`src/rtl/port_io_responder.sv`:
```
// Port-mapped I/O responder for the kcpsmx port bus: DATA/STATUS/TIMER/CONTROL registers,
// inbound and outbound byte FIFOs bridging to valid/ready streams, and an interval timer.
module port_io_responder #(
    parameter logic [7:0] BASE_ADDR  = 8'h00,
    parameter int         FIFO_DEPTH = 4
) (
    input  logic       clk,
    input  logic       reset,
    input  logic [7:0] port_id,
    input  logic       read_strobe,
    input  logic       write_strobe,
    input  logic [7:0] out_port,
    output logic [7:0] in_port,
    output logic       interrupt,
    input  logic       interrupt_ack,
    input  logic [7:0] ext_in_data,
    input  logic       ext_in_valid,
    output logic       ext_in_ready,
    output logic [7:0] ext_out_data,
    output logic       ext_out_valid,
    input  logic       ext_out_ready
);
    localparam int          AW      = (FIFO_DEPTH > 1) ? $clog2(FIFO_DEPTH) : 1;
    localparam logic [AW:0] DEPTH_C = (AW+1)'(FIFO_DEPTH);

    logic [7:0]    r_in_mem [FIFO_DEPTH];
    logic [AW-1:0] r_in_rd, r_in_wr;
    logic [AW:0]   r_in_cnt;
    logic [7:0]    r_out_mem [FIFO_DEPTH];
    logic [AW-1:0] r_out_rd, r_out_wr;
    logic [AW:0]   r_out_cnt;
    logic [7:0]    r_in_port, r_reload, r_count;
    logic          r_interrupt, r_ext_in_ready, r_flag, r_ovf, r_udf;
    logic [2:0]    r_ctrl;

    logic [7:0]    w_off, w_rd_data;
    logic          w_hit, w_sel_data, w_sel_status, w_sel_timer, w_sel_ctrl;
    logic          w_in_empty, w_in_push, w_in_pop, w_in_udf;
    logic          w_out_valid, w_out_full, w_out_wr, w_out_pop, w_out_push, w_out_ovf;
    logic          w_expire, w_stat_rd, w_cause;
    logic [AW:0]   w_in_cnt_nxt, w_out_cnt_nxt;

    // Address decode is relative to BASE_ADDR so the block can sit anywhere in port space.
    assign w_off        = port_id - BASE_ADDR;
    assign w_hit        = (w_off[7:2] == 6'd0);
    assign w_sel_data   = w_hit & (w_off[1:0] == 2'd0);
    assign w_sel_status = w_hit & (w_off[1:0] == 2'd1);
    assign w_sel_timer  = w_hit & (w_off[1:0] == 2'd2);
    assign w_sel_ctrl   = w_hit & (w_off[1:0] == 2'd3);

    assign w_in_empty   = (r_in_cnt == '0);
    assign w_in_push    = ext_in_valid & r_ext_in_ready;
    assign w_in_pop     = read_strobe & w_sel_data & ~w_in_empty;
    assign w_in_udf     = read_strobe & w_sel_data & w_in_empty;
    assign w_in_cnt_nxt = r_in_cnt + {{AW{1'b0}}, w_in_push} - {{AW{1'b0}}, w_in_pop};

    // A push into a full OUT FIFO survives only if the head leaves in the same cycle.
    assign w_out_valid   = (r_out_cnt != '0);
    assign w_out_full    = (r_out_cnt == DEPTH_C);
    assign w_out_wr      = write_strobe & w_sel_data;
    assign w_out_pop     = w_out_valid & ext_out_ready;
    assign w_out_push    = w_out_wr & (~w_out_full | w_out_pop);
    assign w_out_ovf     = w_out_wr & w_out_full & ~w_out_pop;
    assign w_out_cnt_nxt = r_out_cnt + {{AW{1'b0}}, w_out_push} - {{AW{1'b0}}, w_out_pop};

    assign w_expire  = r_ctrl[2] & (r_count == 8'd0);
    assign w_stat_rd = read_strobe & w_sel_status;
    assign w_cause   = (r_ctrl[0] & ~w_in_empty) | (r_ctrl[1] & r_flag);

    always_comb begin
        w_rd_data = 8'h00;
        if (w_sel_data)   w_rd_data = w_in_empty ? 8'h00 : r_in_mem[r_in_rd];
        if (w_sel_status) w_rd_data = {3'b000, r_udf, r_ovf, r_flag, w_out_full, ~w_in_empty};
        if (w_sel_timer)  w_rd_data = r_count;
        if (w_sel_ctrl)   w_rd_data = {5'b00000, r_ctrl};
    end

    always_ff @(posedge clk) begin
        if (w_in_push)  r_in_mem[r_in_wr]   <= ext_in_data;
        if (w_out_push) r_out_mem[r_out_wr] <= out_port;
    end

    always_ff @(posedge clk) begin
        if (reset) begin
            r_in_rd        <= '0;
            r_in_wr        <= '0;
            r_in_cnt       <= '0;
            r_out_rd       <= '0;
            r_out_wr       <= '0;
            r_out_cnt      <= '0;
            r_in_port      <= 8'h00;
            r_interrupt    <= 1'b0;
            r_ext_in_ready <= 1'b0;
            r_reload       <= 8'h00;
            r_count        <= 8'h00;
            r_flag         <= 1'b0;
            r_ovf          <= 1'b0;
            r_udf          <= 1'b0;
            r_ctrl         <= 3'b000;
        end else begin
            if (w_in_push)  r_in_wr  <= r_in_wr + AW'(1);
            if (w_in_pop)   r_in_rd  <= r_in_rd + AW'(1);
            if (w_out_push) r_out_wr <= r_out_wr + AW'(1);
            if (w_out_pop)  r_out_rd <= r_out_rd + AW'(1);
            r_in_cnt       <= w_in_cnt_nxt;
            r_out_cnt      <= w_out_cnt_nxt;
            r_ext_in_ready <= (w_in_cnt_nxt != DEPTH_C);
            r_in_port      <= w_rd_data;
            r_interrupt    <= w_cause & ~interrupt_ack;

            if (write_strobe & w_sel_timer) begin
                r_reload <= out_port;
                r_count  <= out_port;
            end else if (r_ctrl[2]) begin
                r_count <= w_expire ? r_reload : r_count - 8'd1;
            end
            if (write_strobe & w_sel_ctrl) r_ctrl <= out_port[2:0];

            // Setting beats clearing so an expiry coinciding with a clear is not lost.
            if (w_expire)                        r_flag <= 1'b1;
            else if (w_stat_rd | interrupt_ack)  r_flag <= 1'b0;
            if (w_out_ovf)      r_ovf <= 1'b1;
            else if (w_stat_rd) r_ovf <= 1'b0;
            if (w_in_udf)       r_udf <= 1'b1;
            else if (w_stat_rd) r_udf <= 1'b0;
        end
    end

    assign in_port       = r_in_port;
    assign interrupt     = r_interrupt;
    assign ext_in_ready  = r_ext_in_ready;
    assign ext_out_valid = w_out_valid;
    assign ext_out_data  = w_out_valid ? r_out_mem[r_out_rd] : 8'h00;

endmodule
```
`config.mk`:
```
export PLATFORM = asap7
export DESIGN_NAME = port_io_responder
export DESIGN_NICKNAME = d
export VERILOG_FILES = /design/src/rtl/port_io_responder.sv
export SDC_FILE = /design/constraint.sdc
export NUM_CORES = 1
export LEC_CHECK = 0
export ABC_AREA = 0
export BUFFER_PORTS_ARGS = -buffer_cell BUFx4_ASAP7_75t_R
export CAP_MARGIN = 20
export CORE_MARGIN = 1
export CORE_UTILIZATION = 40
export CORNER = BC
export DETAILED_ROUTE_END_ITERATION = 10
export GPL_TIMING_DRIVEN = 0
export PLACE_DENSITY = 0.57
export SLEW_MARGIN = 20
export SYNTH_ARGS = -nofsm -noshare
export SYNTH_HDL_FRONTEND = slang
export SYNTH_SLANG_ARGS = --single-unit
```
`constraint.sdc`:
```
# times in ps, capacitances in fF
create_clock -name clk -period 450 [get_ports clk]
set_clock_uncertainty 20 [all_clocks]
set_input_delay 45 -clock clk [delete_from_list [all_inputs] [get_ports clk]]
set_output_delay 45 -clock clk [all_outputs]
set_load 0.5 [all_outputs]
```
; Word level (Yosys, flattened, before mapping)
; Memory sizes are Yosys's and may differ from the RTL's. A register that Yosys moved wholly into a read port is not among the register bits.
; Index checks and enable logic that the tools add are counted.
[totals]
inputBits = 31
memories = 2
output_inout_bits = 19
reg_bits = 46
ramBits = 64
[classes]
add_sub_neg = 9
bitwise = 27
reduce_logical = 10
muxes = 22
n_eq_ne = 5
[memory_table]
columns = memory, depth, width, rd, rd_ports_with_merged_regs, wr, line_no
row1 = r_in_mem, 4, 8, 1, 1, 1, 26  ; logic [7:0] r_in_mem [FIFO_DEPTH];
row2 = r_out_mem, 4, 8, 1, 1, 1, 29  ; logic [7:0] r_out_mem [FIFO_DEPTH];
[op_table]
columns = op, count
row1 = 8-bit 2-to-1 mux, 8
row2 = 1-bit bitwise AND, 20
row3 = 1-bit 2-to-1 mux, 9
row4 = 2-bit by 1-bit adder with 2-bit output (second input constant), 4
row5 = 8-bit logical NOT, 1
row6 = 2-bit 2-to-1 mux, 4
row7 = 2-bit nonzero test, 4
row8 = 8-bit by 1-bit subtractor with 8-bit output (second input constant), 1
row9 = 3-bit by 1-bit adder with 3-bit output, 2
row10 = 6-bit logical NOT, 1
row11 = 3-bit by 1-bit subtractor with 3-bit output, 2
row12 = 2-bit equality test (second input constant), 2
row13 = 1-bit inverter, 4
row14 = 3-bit equality test (second input constant), 1
row15 = 3-bit logical NOT, 1
row16 = 3-bit 2-to-1 mux, 1
row17 = 3-bit != test (second input constant), 1
row18 = 1-bit OR, 3
row19 = 3-bit nonzero test, 1
row20 = 2-bit by 1-bit equality test with 1-bit output (second input constant), 1
row21 = 2-bit logical NOT, 1
row22 = 2-bit OR reduction, 1

; Longest topological paths before layout
; Gate-level depths: netlist of run 1.
[logic_depth]
word_depth = 6
depth_mapped = 10
ltp_nobuf = 9

; Worst setup path after synthesis of run 1
; No wires, ideal clock.
[synth_timing]
kind = input -> register
startpoint = input port_id[3]
endpoint = register r_ext_in_ready, in the netlist ext_in_ready
required_ps = 414.8
path_slack_ps = 153.7
t_arrival_ps = 261.2
path_buffers = 0
cell_stages = 9
path_cell_list = OR4x2 -> OR4x1 -> NOR2x1 -> XOR2x2 -> NOR2x1 -> FAx1 -> XOR2x2 -> XNOR2x2 -> OA31x2
[synth_between]
elab_chain_cells = 6
[synth_rtl]
columns = element, line_no
row1 = from (decl), 9  ; input logic [7:0] port_id,
row2 = 6-bit logical NOT, 45  ; assign w_hit = (w_off[7:2] == 6'd0);
row3 = 1-bit bitwise AND, 46  ; assign w_sel_data = w_hit & (w_off[1:0] == 2'd0);
row4 = 1-bit bitwise AND (2 in a row), 53  ; assign w_in_pop = read_strobe & w_sel_data & ~w_in_empty;
row5 = 3-bit by 1-bit subtractor with 3-bit output, 55  ; assign w_in_cnt_nxt = r_in_cnt + {{AW{1'b0}}, w_in_push} - {{AW{1'b0}}, w_in_pop};
row6 = 3-bit != test, 107  ; r_ext_in_ready <= (w_in_cnt_nxt != DEPTH_C);
row7 = to (signal assigned), 107
row8 = to (decl), 33  ; logic r_interrupt, r_ext_in_ready, r_flag, r_ovf, r_udf;
; No other way between the ends.
; A chain may end at the register's enable or synchronous reset.

; Worst setup path after layout of run 1
[layout_timing]
startpoint = register r_in_cnt[1]
endpoint = register r_ext_in_ready, in the netlist ext_in_ready
[layout_between]
elab_chain_cells = 5
word_cells_on_any_way = 6
cone_classes = add/sub (2) / eq/ne (1) / bitwise (2) / reduce/logical (1)
[layout_rtl]
columns = element, line_no
row1 = from (decl), 28  ; logic [AW:0] r_in_cnt;
row2 = from (signal assigned), 105  ; r_in_cnt <= w_in_cnt_nxt;
row3 = branches (longest 3 deep; another with 3-bit by 1-bit adder with 3-bit output), -
row4 = 3-bit by 1-bit subtractor with 3-bit output *, 55
row5 = 3-bit != test *, 107
; Mark *: on every way between the ends.

==> results of run 1 <==
==> cell usage after synthesis, types with 5 or more instances <==
cell type / number
AND3x1: 20
OR5x1: 5
NOR2x1: 21
NAND2x1: 108
XNOR2x2: 9
OR3x1: 16
AND2x2: 14
OA211x2: 42
BUFx2: 31
OAI21x1: 6
INVx1: 68
OR2x2: 8
AND4x1: 6
DFFHQNx1: 114
OA21x2: 80
AO21x1: 22
XOR2x2: 5
OR4x1: 5
AOI21x1: 11
==> cell type report <==
type	instances	area [um^2]	share of cell area
Buffer	39	3.89	0.0400
Clock inverter	1	0.0729	0.000750
Multi-Input combinational cell	403	40.9	0.420
Tap cell	104	3.03	0.0312
Sequential cell	114	33.2	0.342
Timing Repair Buffer	88	7.81	0.0804
Inverter	68	2.97	0.0306
Clock buffer	29	5.34	0.0549
==> tightest hold or removal path, stage by stage <==
cell and delay, ps:
BUFx4 15, BUFx2 25, AOI21x1 9
==> routing by layer <==
metal / GRT usage / up-vias
M6: 0 / 0
M5: 0.0236 / 0
M1: - / 2312
M4: 0.0258 / 49
M3: 0.153 / 247
M7: 0 / -
M2: 0.195 / 3272
==> state kept, by name (all words and copies together) (netlist names), named ones only <==
name,flops
r_out_cnt,3
r_in_mem,32
r_out_wr,2
r_flag,1
r_reload,8
r_out_mem,32
in_port,8
r_in_wr,2
ext_in_ready,1
r_out_rd,2
r_udf,1
r_ctrl,3
interrupt,1
r_in_cnt,3
r_in_rd,2
r_ovf,1
r_count,8
==> power groups by stage <==
stage / clock [W] / combinational (W) / sequential [W]
detailed placement: 0 / 0.000307 / 0.000520
floorplan: 0 / 0.000233 / 0.000516
CTS: 0.000487 / 0.000315 / 0.000509
global route: 0.000500 / 0.000329 / 0.000512
finish: 0.000483 / 0.000314 / 0.000509
global placement: 0 / 0.000305 / 0.000520
==> worst max-delay path by stage <==
stage / end / slack, ps / cells past startpoint / start
floorplan: ext_in_ready / 154 / 9 / port_id[3]
global placement: ext_in_ready / 129 / 10 / port_id[3]
detailed placement: ext_in_ready / 128 / 10 / port_id[3]
CTS: ext_in_ready / 156 / 9 / r_in_cnt[1]
global route: ext_in_ready / 145 / 9 / r_in_cnt[1]
finish: ext_in_ready / 156 / 9 / r_in_cnt[1]
==> cells by family (layout without fill, tap and decap cells) <==
family | Yosys count | in the layout | share of synthesized area
compound gates | 173 | 173 | 0.231
fa+ha+maj | 2 | 2 | 0.00504
buf+inv | 107 | 225 | 0.0848
xor+xnor | 14 | 14 | 0.0277
flops | 114 | 114 | 0.411
simple gates | 214 | 214 | 0.240
==> per-stage QoR <==
stage | setup WS, ps | total power (W) | std cells | hold slack [ps]
global placement | 129 | 0.000825 | 776 | 16.2
detailed placement | 128 | 0.000827 | 776 | 16.8
floorplan | 154 | 0.000748 | 624 | 15.1
finish | 156 | 0.00131 | 846 | 3.15
CTS | 156 | 0.00131 | 844 | 0.0593
global route | 145 | 0.00134 | 846 | 0.493
==> repair_timing <==
item                                   in CTS  in global routing
setup buffers                               0                  0
resized for setup                           0                  0
endpoints found under the hold margin      83                  9
setup endpoints to repair                   0                  0
hold buffers                               38                  2
==> summary.md, run 1 <==
| Metric | Value |
|---|---|
| Crit path time final | about 290 ps |
| H-Tree Level Count | 4 |
| TritonCTS buffer count | 17 |
| Status | completed |
| WP data required | ~480 ps |
| CTS tree | done |
| Commonest non-fill, non-tap cells in the layout | 114 x DFFHQNx1, 108 x NAND2x1, 80 x OA21x2, 76 x BUFx2, 68 x INVx1 |
| Synthesized Nets | between 600 and 700 |
| DR pass1 iterations | 4 |
| Synth Cell Area | around 81 um^2 |
| Share of power burned in registers | 0.390 |
| Hold path startpoint | reset |
| DP Wirelength | about 1200 um |
| Placement Rows | 52 |
| CTS Buffer Depth | 2 |
| Sink Count | ~110 |
| First-pass GRT wire length | between 2000 and 3000 um |
| Max-slew headroom | 0.830 |
| Per-cell routed wire length | between 2 and 2.5 um |
| Power per cell area | around 13000 mW/mm^2 |
| Clk pwr share | 0.370 |
| Worst skew pair latency | a little over 60 ps |
| Register-to-Register Path Depth | 9 |
| Nets | between 700 and 800 |
| Asr flop ratio synth | 0 |
| Setup TNS | 0 ps |
| Synth Flop Type | DFFHQNx1 |
| Die Span X | between 15 and 20 um |
| Critical setup path kind | reg -> reg |
| M3 WL | around 800 um |
| Synth Instances | about 620 |
| Slowest-stage cell, CP | DFFHQNx1 |
| Most common cell after layout, fill and taps aside | DFFHQNx1 |
| Worst-path clk slew | about 10 ps |
| Sequential cell area fraction in the yosys report | 0.411 |
| Hold Vio Cnt, Final | 0 |
| Final Wtd Congestion | about 0.56 |
| LEAKAGE | 68.2 nW |
| Die Ht | about 16 um |
| Synth area leaders | DFFHQNx1 41%, NAND2x1 12%, OA21x2 10% |
| Total track usage | 0.0812 |
| Combinational power share | 0.240 |
| Drt total wl | about 1700 um |
| Int Power | a little under 0.001 W |
| Synth area leader | DFFHQNx1 |
| Largest net degree at the start of global routing | 17 |
| Antenna diodes | 0 |
| R2r endpoint | ext_in_ready |
| NetSw | roughly 0.00032 W |
| Final design utilization | 0.489 |
| Worst path max stage delay | 50 ps |
| Startpoint types | flip-flop |
| Sw Ratio | 0.241 |
| Vias per cell | slightly below 7 |
| Yosys cell types | 34 |
| Max Freq | around 3400 MHz |
| Yosys Warn Count | 1 |
| Die ar. | ~260 um^2 |
| Worst-margin pin slew | 54.4 ps |
| Routed wl M4 | between 100 and 150 um |
| Clk root buf | BUFx4 |
| Number of remaining DRC errors | 0 |
| Setup crit end kind | flip-flop |
| RSZ-0062 raised after global routing | no |
| Yosys reg bits | 114 |
| Worst path cell trace | AND3x1 > OR4x1 > NOR2x1 > XOR2x2 > NOR2x1 > FAx1 > XOR2x2 > XNOR2x2 > OA31x2 |
| Hold Path End | r_count[6] |
| Grt total ovfl | 0 |
| WP data arrival | 328 ps |
| Post-Syn Area per Cell | roughly 0.13 um^2 |
| Port Buffers | 48 |
| Vias in the first global route | about 5500 |
| WL M2 | between 700 and 800 um |
| R2r setup slk | between 150 and 200 ps |
| Total of fill cells in the finished design | between 1000 and 1500 |
| DR vias | 5880 |
| CP top delay family | simple AND/OR/NAND/NOR gates |
| Fraction of layout cells with a size suffix above 1 | 0.434 |
| Post-synth top area share | 0.411 |
| Design Area, Final | approximately 100 um^2 |
| Reg2reg start | r_in_cnt[1] |
| Placed Area | 88.9 um^2 |
| Synth-to-Final Area Change | 20.1% |
| Crit Path Max Fanout | 4 |
| Initial core utilization | 0.408 |
| Worst Hold Class | in -> reg |
| DRT iter0 DRCs | 130 |
| Critical path buffer and inverter count | 0 |
| Core area | approximately 200 um^2 |
| Post-route ant nets | 0 |
| Fin. max-slew vios | 0 |
| Final setup violating endpoints | 0 |
| Io pins | 50 |
| Post-route clock period utilization | 0.654 |
| Max Cap Viol | 0 |
| Cells on Worst Hold Path | 3 |
| Uppermost layer routed | M5 |
| Peak supply drop | around 3.6 mV |
No activity file was read; power rests on OpenSTA's default activity.
==> run 2: changes to the inputs <==
- clock period: 450 -> 295 ps (I/O delays scaled with it)
==> summary.md, run 2 (synthesis results as in run 1) <==
| Metric | Value |
|---|---|
| Core area | 199 um^2 |
| Hold Path End | r_out_mem[1][6] |
| DR vias | between 5000 and 6000 |
| Drt total wl | about 1700 um |
| Setup WS post-layout | ~10 ps |
| Per-cell routed wire length | ~1.9 um |
| Peak supply drop | between 5 and 6 mV |
| Hold Vio Cnt, Final | 0 |
| Synth-to-Final Area Change | 23.5% |
| Post-route ant nets | 0 |
| Grt total ovfl | 0 |
| Initial core utilization | 0.408 |
| Startpoint types | flip-flop |
| RSZ-0062 raised after global routing | no |
| Total of fill cells in the finished design | between 1000 and 1500 |
| Die Ht | 16.2 um |
| Worst skew pair latency | about 62 ps |
| WP data arrival | 318 ps |
| Sink Count | about 110 |
| Vias per cell | 6.79 |
| Worst-path clk slew | ~11 ps |
| R2r setup slk | roughly 10 ps |
| Cells on Worst Hold Path | 4 |
| CTS Buffer Depth | 2 |
| Clk root buf | BUFx4 |
| Setup TNS | 0 ps |
| Status | completed |
| Worst Hold Class | in -> reg |
| Critical setup path kind | reg -> reg |
| Vias in the first global route | between 5000 and 6000 |
| Largest registers | r_in_mem x32, r_out_mem x32 |
| Crit Path Max Fanout | 4 |
| Post-route clock period utilization | 0.966 |
| Min Hold Slack | 2.07 ps |
| R2r endpoint | ext_in_ready |
| H-Tree Level Count | 4 |
| First-pass GRT wire length | about 2700 um |
| CTS tree | done |
| Port Buffers | 48 |
| Placement Setup Slack | -11.4 ps |
| DR pass1 iterations | 4 |
| Hold path startpoint | out_port[6] |
| Worst-margin pin slew | 54.8 ps |
| Final setup violating endpoints | 0 |
| LEAKAGE | 70.4 nW |
| Final design utilization | 0.503 |
| Final Wtd Congestion | approximately 0.56 |
| TritonCTS buffer count | 17 |
| Largest net degree at the start of global routing | 17 |
| Max-slew headroom | 0.829 |
| Die ar. | 263 um^2 |
| Nets | 801 |
| DRT iter0 DRCs | 125 |
| Setup crit end kind | flip-flop |
| Reg2reg start | r_in_cnt[1] |
| Most common cell after layout, fill and taps aside | DFFHQNx1 |
| Antenna diodes | 0 |
| Fin. max-slew vios | 0 |
| DP Wirelength | 1210 um |
| Total track usage | 0.0820 |
| Power per cell area | between 20000 and 25000 mW/mm^2 |
| Placement Rows | 52 |
| Max Freq | 3510 MHz |
| Io pins | 50 |
| Register-to-Register Path Depth | 9 |
| Die Span X | 16.2 um |
| Number of remaining DRC errors | 0 |
| WP data required | 328 ps |
| Max Cap Viol | 0 |
| Crit path time final | ~290 ps |
| Commonest non-fill, non-tap cells in the layout | 113 x DFFHQNx1, 111 x BUFx2, 108 x NAND2x1, 80 x OA21x2, 68 x INVx1 |
| Fraction of layout cells with a size suffix above 1 | 0.463 |
-- run 2: worst max-delay path, cell delays in order, from the launching register on --
cell and delay (ps):
DFFHQNx2 51, AND3x2 24, OR4x1 35, NOR2x1 16, XOR2x2 28, NOR2x1 9
FAx1 20, XOR2x2 30, XNOR2x2 23, OA31x2 19
-- run 2: area by class of cell --
cell class                      count  area [um^2]  share of cell area
Tap cell                          104         3.03              0.0303
Inverter                           68         2.97              0.0298
Clock buffer                       29         5.34              0.0534
Multi-Input combinational cell    403         40.9               0.409
Clock inverter                      1       0.0729            0.000729
Buffer                             39         3.89              0.0389
Sequential cell                   114         33.3               0.333
Timing Repair Buffer              125         10.5               0.105
-- run 2: repair_timing --
| item | CTS | global route |
|---|---|---|
| hold buffers | 72 | 3 |
| setup buffers | 0 | 2 |
| setup endpoints to repair | 0 | 2 |
| resized for setup | 0 | 2 |
| hold endpoints to repair | 98 | 11 |
-- run 2: worst max path at each step --
| stage | from | end | cells past startpoint |
|---|---|---|---|
| 2_1_floorplan | r_in_cnt[1] | ext_in_ready | 9 |
| 3_3_place_gp | port_id[3] | ext_in_ready | 10 |
| 3_5_place_dp | port_id[3] | ext_in_ready | 10 |
| 4_1_cts | r_in_cnt[1] | ext_in_ready | 9 |
| 5_1_grt | r_in_cnt[1] | ext_in_ready | 9 |
| 6_report | r_in_cnt[1] | ext_in_ready | 9 |
-- run 2: power by group --
| group | internal, W | switching [W] | total [W] |
|---|---|---|---|
| logic | 0.000321 | 0.000178 | 0.000499 |
| clock network | 0.000495 | 0.000241 | 0.000736 |
| registers | 0.000711 | 0.0000655 | 0.000776 |
| total | 0.00153 | 0.000485 | 0.00201 |
-- run 2: through the flow --
stage / cells / cell area [um^2] / total power (W)
2_1_floorplan: 624 / 81.0 / 0.00114
3_3_place_gp: 776 / 88.9 / 0.00126
3_5_place_dp: 776 / 88.9 / 0.00126
4_1_cts: 878 / 99.6 / 0.00202
5_1_grt: 883 / 100 / 0.00207
6_report: 883 / 100 / 0.00201
-- run 2: layer usage --
metal / vias up / routed length [um] / share of wire / global-route usage
M1: 2386 / - / - / -
M2: 3313 / 735 / 0.43 / 0.197
M3: 253 / 811 / 0.47 / 0.155
M4: 47 / 119 / 0.070 / 0.0257
M5: 0 / 45 / 0.026 / 0.0236
M6: 0 / 0 / 0 / 0
M7: - / 0 / 0 / 0
==> run 3: changes to the inputs <==
- clock period: 295 -> 300 ps (I/O delays scaled with it)
==> summary.md, run 3 (synthesis results as in run 1) <==
| Metric | Value |
|---|---|
| Sw Ratio | 0.241 |
| Fin. max-slew vios | 0 |
| Max Cap Viol | 0 |
| Total track usage | 0.0817 |
| Final Wtd Congestion | 0.560 |
| Largest registers | r_in_mem x32, r_out_mem x32 |
| Power per cell area | just under 20000 mW/mm^2 |
| Port Buffers | 48 |
| Number of setup buffers added after CTS | 0 |
| Post-route ant nets | 0 |
| Share of power burned in registers | 0.386 |
| Per-cell routed wire length | 1.94 um |
| Vias per cell | roughly 7 |
| Status | completed |
| Crit Path Max Fanout | 4 |
| WL M2 | between 700 and 800 um |
| Hold Vio Cnt, Final | 0 |
| Peak supply drop | 5.39 mV |
| Setup TNS | 0 ps |
| TritonCTS buffer count | 17 |
| Core area | slightly below 200 um^2 |
| Crit path time final | between 200 and 300 ps |
| Antenna diodes | 0 |
| WP data arrival | 322 ps |
| H-Tree Level Count | 4 |
| Vias in the first global route | about 5700 |
| Max-slew headroom | 0.830 |
| LEAKAGE | between 70 and 80 nW |
| NetSw | between 0.0004 and 0.0005 W |
| Most common cell after layout, fill and taps aside | DFFHQNx1 |
| DP Wirelength | ~1200 um |
| DR pass1 iterations | 4 |
| WP data required | between 300 and 400 ps |
| Combinational power share | 0.248 |
| First-pass GRT wire length | 2730 um |
| Largest net degree at the start of global routing | 17 |
| DR vias | between 5000 and 6000 |
| Clk pwr share | 0.366 |
| CTS tree | done |
| Critical setup path kind | reg -> reg |
| Commonest non-fill, non-tap cells in the layout | 113 x DFFHQNx1, 109 x BUFx2, 108 x NAND2x1, 80 x OA21x2, 68 x INVx1 |
| Io pins | 50 |
| Clk root buf | BUFx4 |
| CTS Buffer Depth | 2 |
| Fraction of layout cells with a size suffix above 1 | 0.461 |
| Grt total ovfl | 0 |
| RSZ-0062 raised after global routing | no |
| Setup crit end kind | flip-flop |
| Final design utilization | 0.502 |
| M3 WL | just over 800 um |
| Sink Count | roughly 110 |
| Nets | approximately 800 |
| Drt total wl | about 1700 um |
| Startpoint types | flip-flop |
| Final setup violating endpoints | 0 |
| Int Power | approximately 0.0015 W |
| Routed wl M4 | around 110 um |
| Worst skew pair latency | 62 ps |
| Post-route clock period utilization | 0.963 |
| Placement Rows | between 50 and 60 |
| Die Ht | roughly 16 um |
| Worst Hold Class | in -> reg |
| DRT iter0 DRCs | about 130 |
| Max Freq | ~3500 MHz |
| Worst-margin pin slew | between 50 and 60 ps |
| Die Span X | 16.2 um |
| Initial core utilization | 0.408 |
| Number of remaining DRC errors | 0 |
| Die ar. | ~260 um^2 |
| Synth-to-Final Area Change | 23.1% |
| Worst-path clk slew | slightly above 10 ps |
==> run 3: worst paths after layout <==
check,cells after the start,slack (ps),end,startpoint
worst max-delay path,9,11,ext_in_ready,r_in_cnt[1]
worst min-delay path,5,2,r_count[2],write_strobe
worst max register to register,9,11,ext_in_ready,r_in_cnt[1]
worst min register to register,1,17,r_reload[0],r_reload[0]
==> run 3: cell type report <==
| class | instances | area [um^2] |
|---|---|---|
| Fill cell | 1018 | 99.0 |
| Multi-Input combinational cell | 403 | 40.9 |
| Sequential cell | 114 | 33.3 |
| Timing Repair Buffer | 121 | 10.2 |
| Clock buffer | 29 | 5.34 |
| Buffer | 39 | 3.89 |
| Tap cell | 104 | 3.03 |
| Inverter | 68 | 2.97 |
| Clock inverter | 1 | 0.0729 |
==> run 3: power by group through the flow <==
stage	Combinational [W]	Sequential, W	Clock, W
finish	0.000491	0.000763	0.000724
global route	0.000514	0.000768	0.000751
CTS	0.000491	0.000764	0.000731
detailed placement	0.000460	0.000780	0
global placement	0.000457	0.000780	0
floorplan	0.000349	0.000774	0
==> run 3: layer usage <==
metal / vias to the layer above / track usage / part of all wire
M1: 2378 / - / -
M5: 0 / 0.0231 / 0.026
M2: 3287 / 0.196 / 0.43
M3: 263 / 0.154 / 0.48
M6: 0 / 0 / 0
M7: - / 0 / 0
M4: 52 / 0.0253 / 0.067
==> run 3: what timing repair did <==
item	CTS	global route
resized for setup	0	2
hold buffers	68	5
endpoints found under the setup margin	0	1
endpoints found under the hold margin	98	15
==> run 3: critical path, cell delays in order (launching register included) <==
cell and delay (ps):
DFFHQNx2 51, AND3x2 23, OR4x1 35, NOR2x1 19
XOR2x2 30, NOR2x1 9, FAx1 20, XOR2x2 30
XNOR2x2 23, OA31x2 19
==> run 3: stage by stage <==
step / instance area (um^2) / power, W / std cells / setup slack (ps) / hold WS, ps
2_1_floorplan: 81.0 / 0.00112 / 624 / 12.5 / 13.6
3_3_place_gp: 88.9 / 0.00124 / 776 / -6.31 / 16.2
3_5_place_dp: 88.9 / 0.00124 / 776 / -6.88 / 16.8
4_1_cts: 99.3 / 0.00198 / 874 / 6.23 / 0.0819
5_1_grt: 99.7 / 0.00203 / 879 / 1.64 / 0.751
6_report: 99.7 / 0.00198 / 879 / 11.1 / 1.65
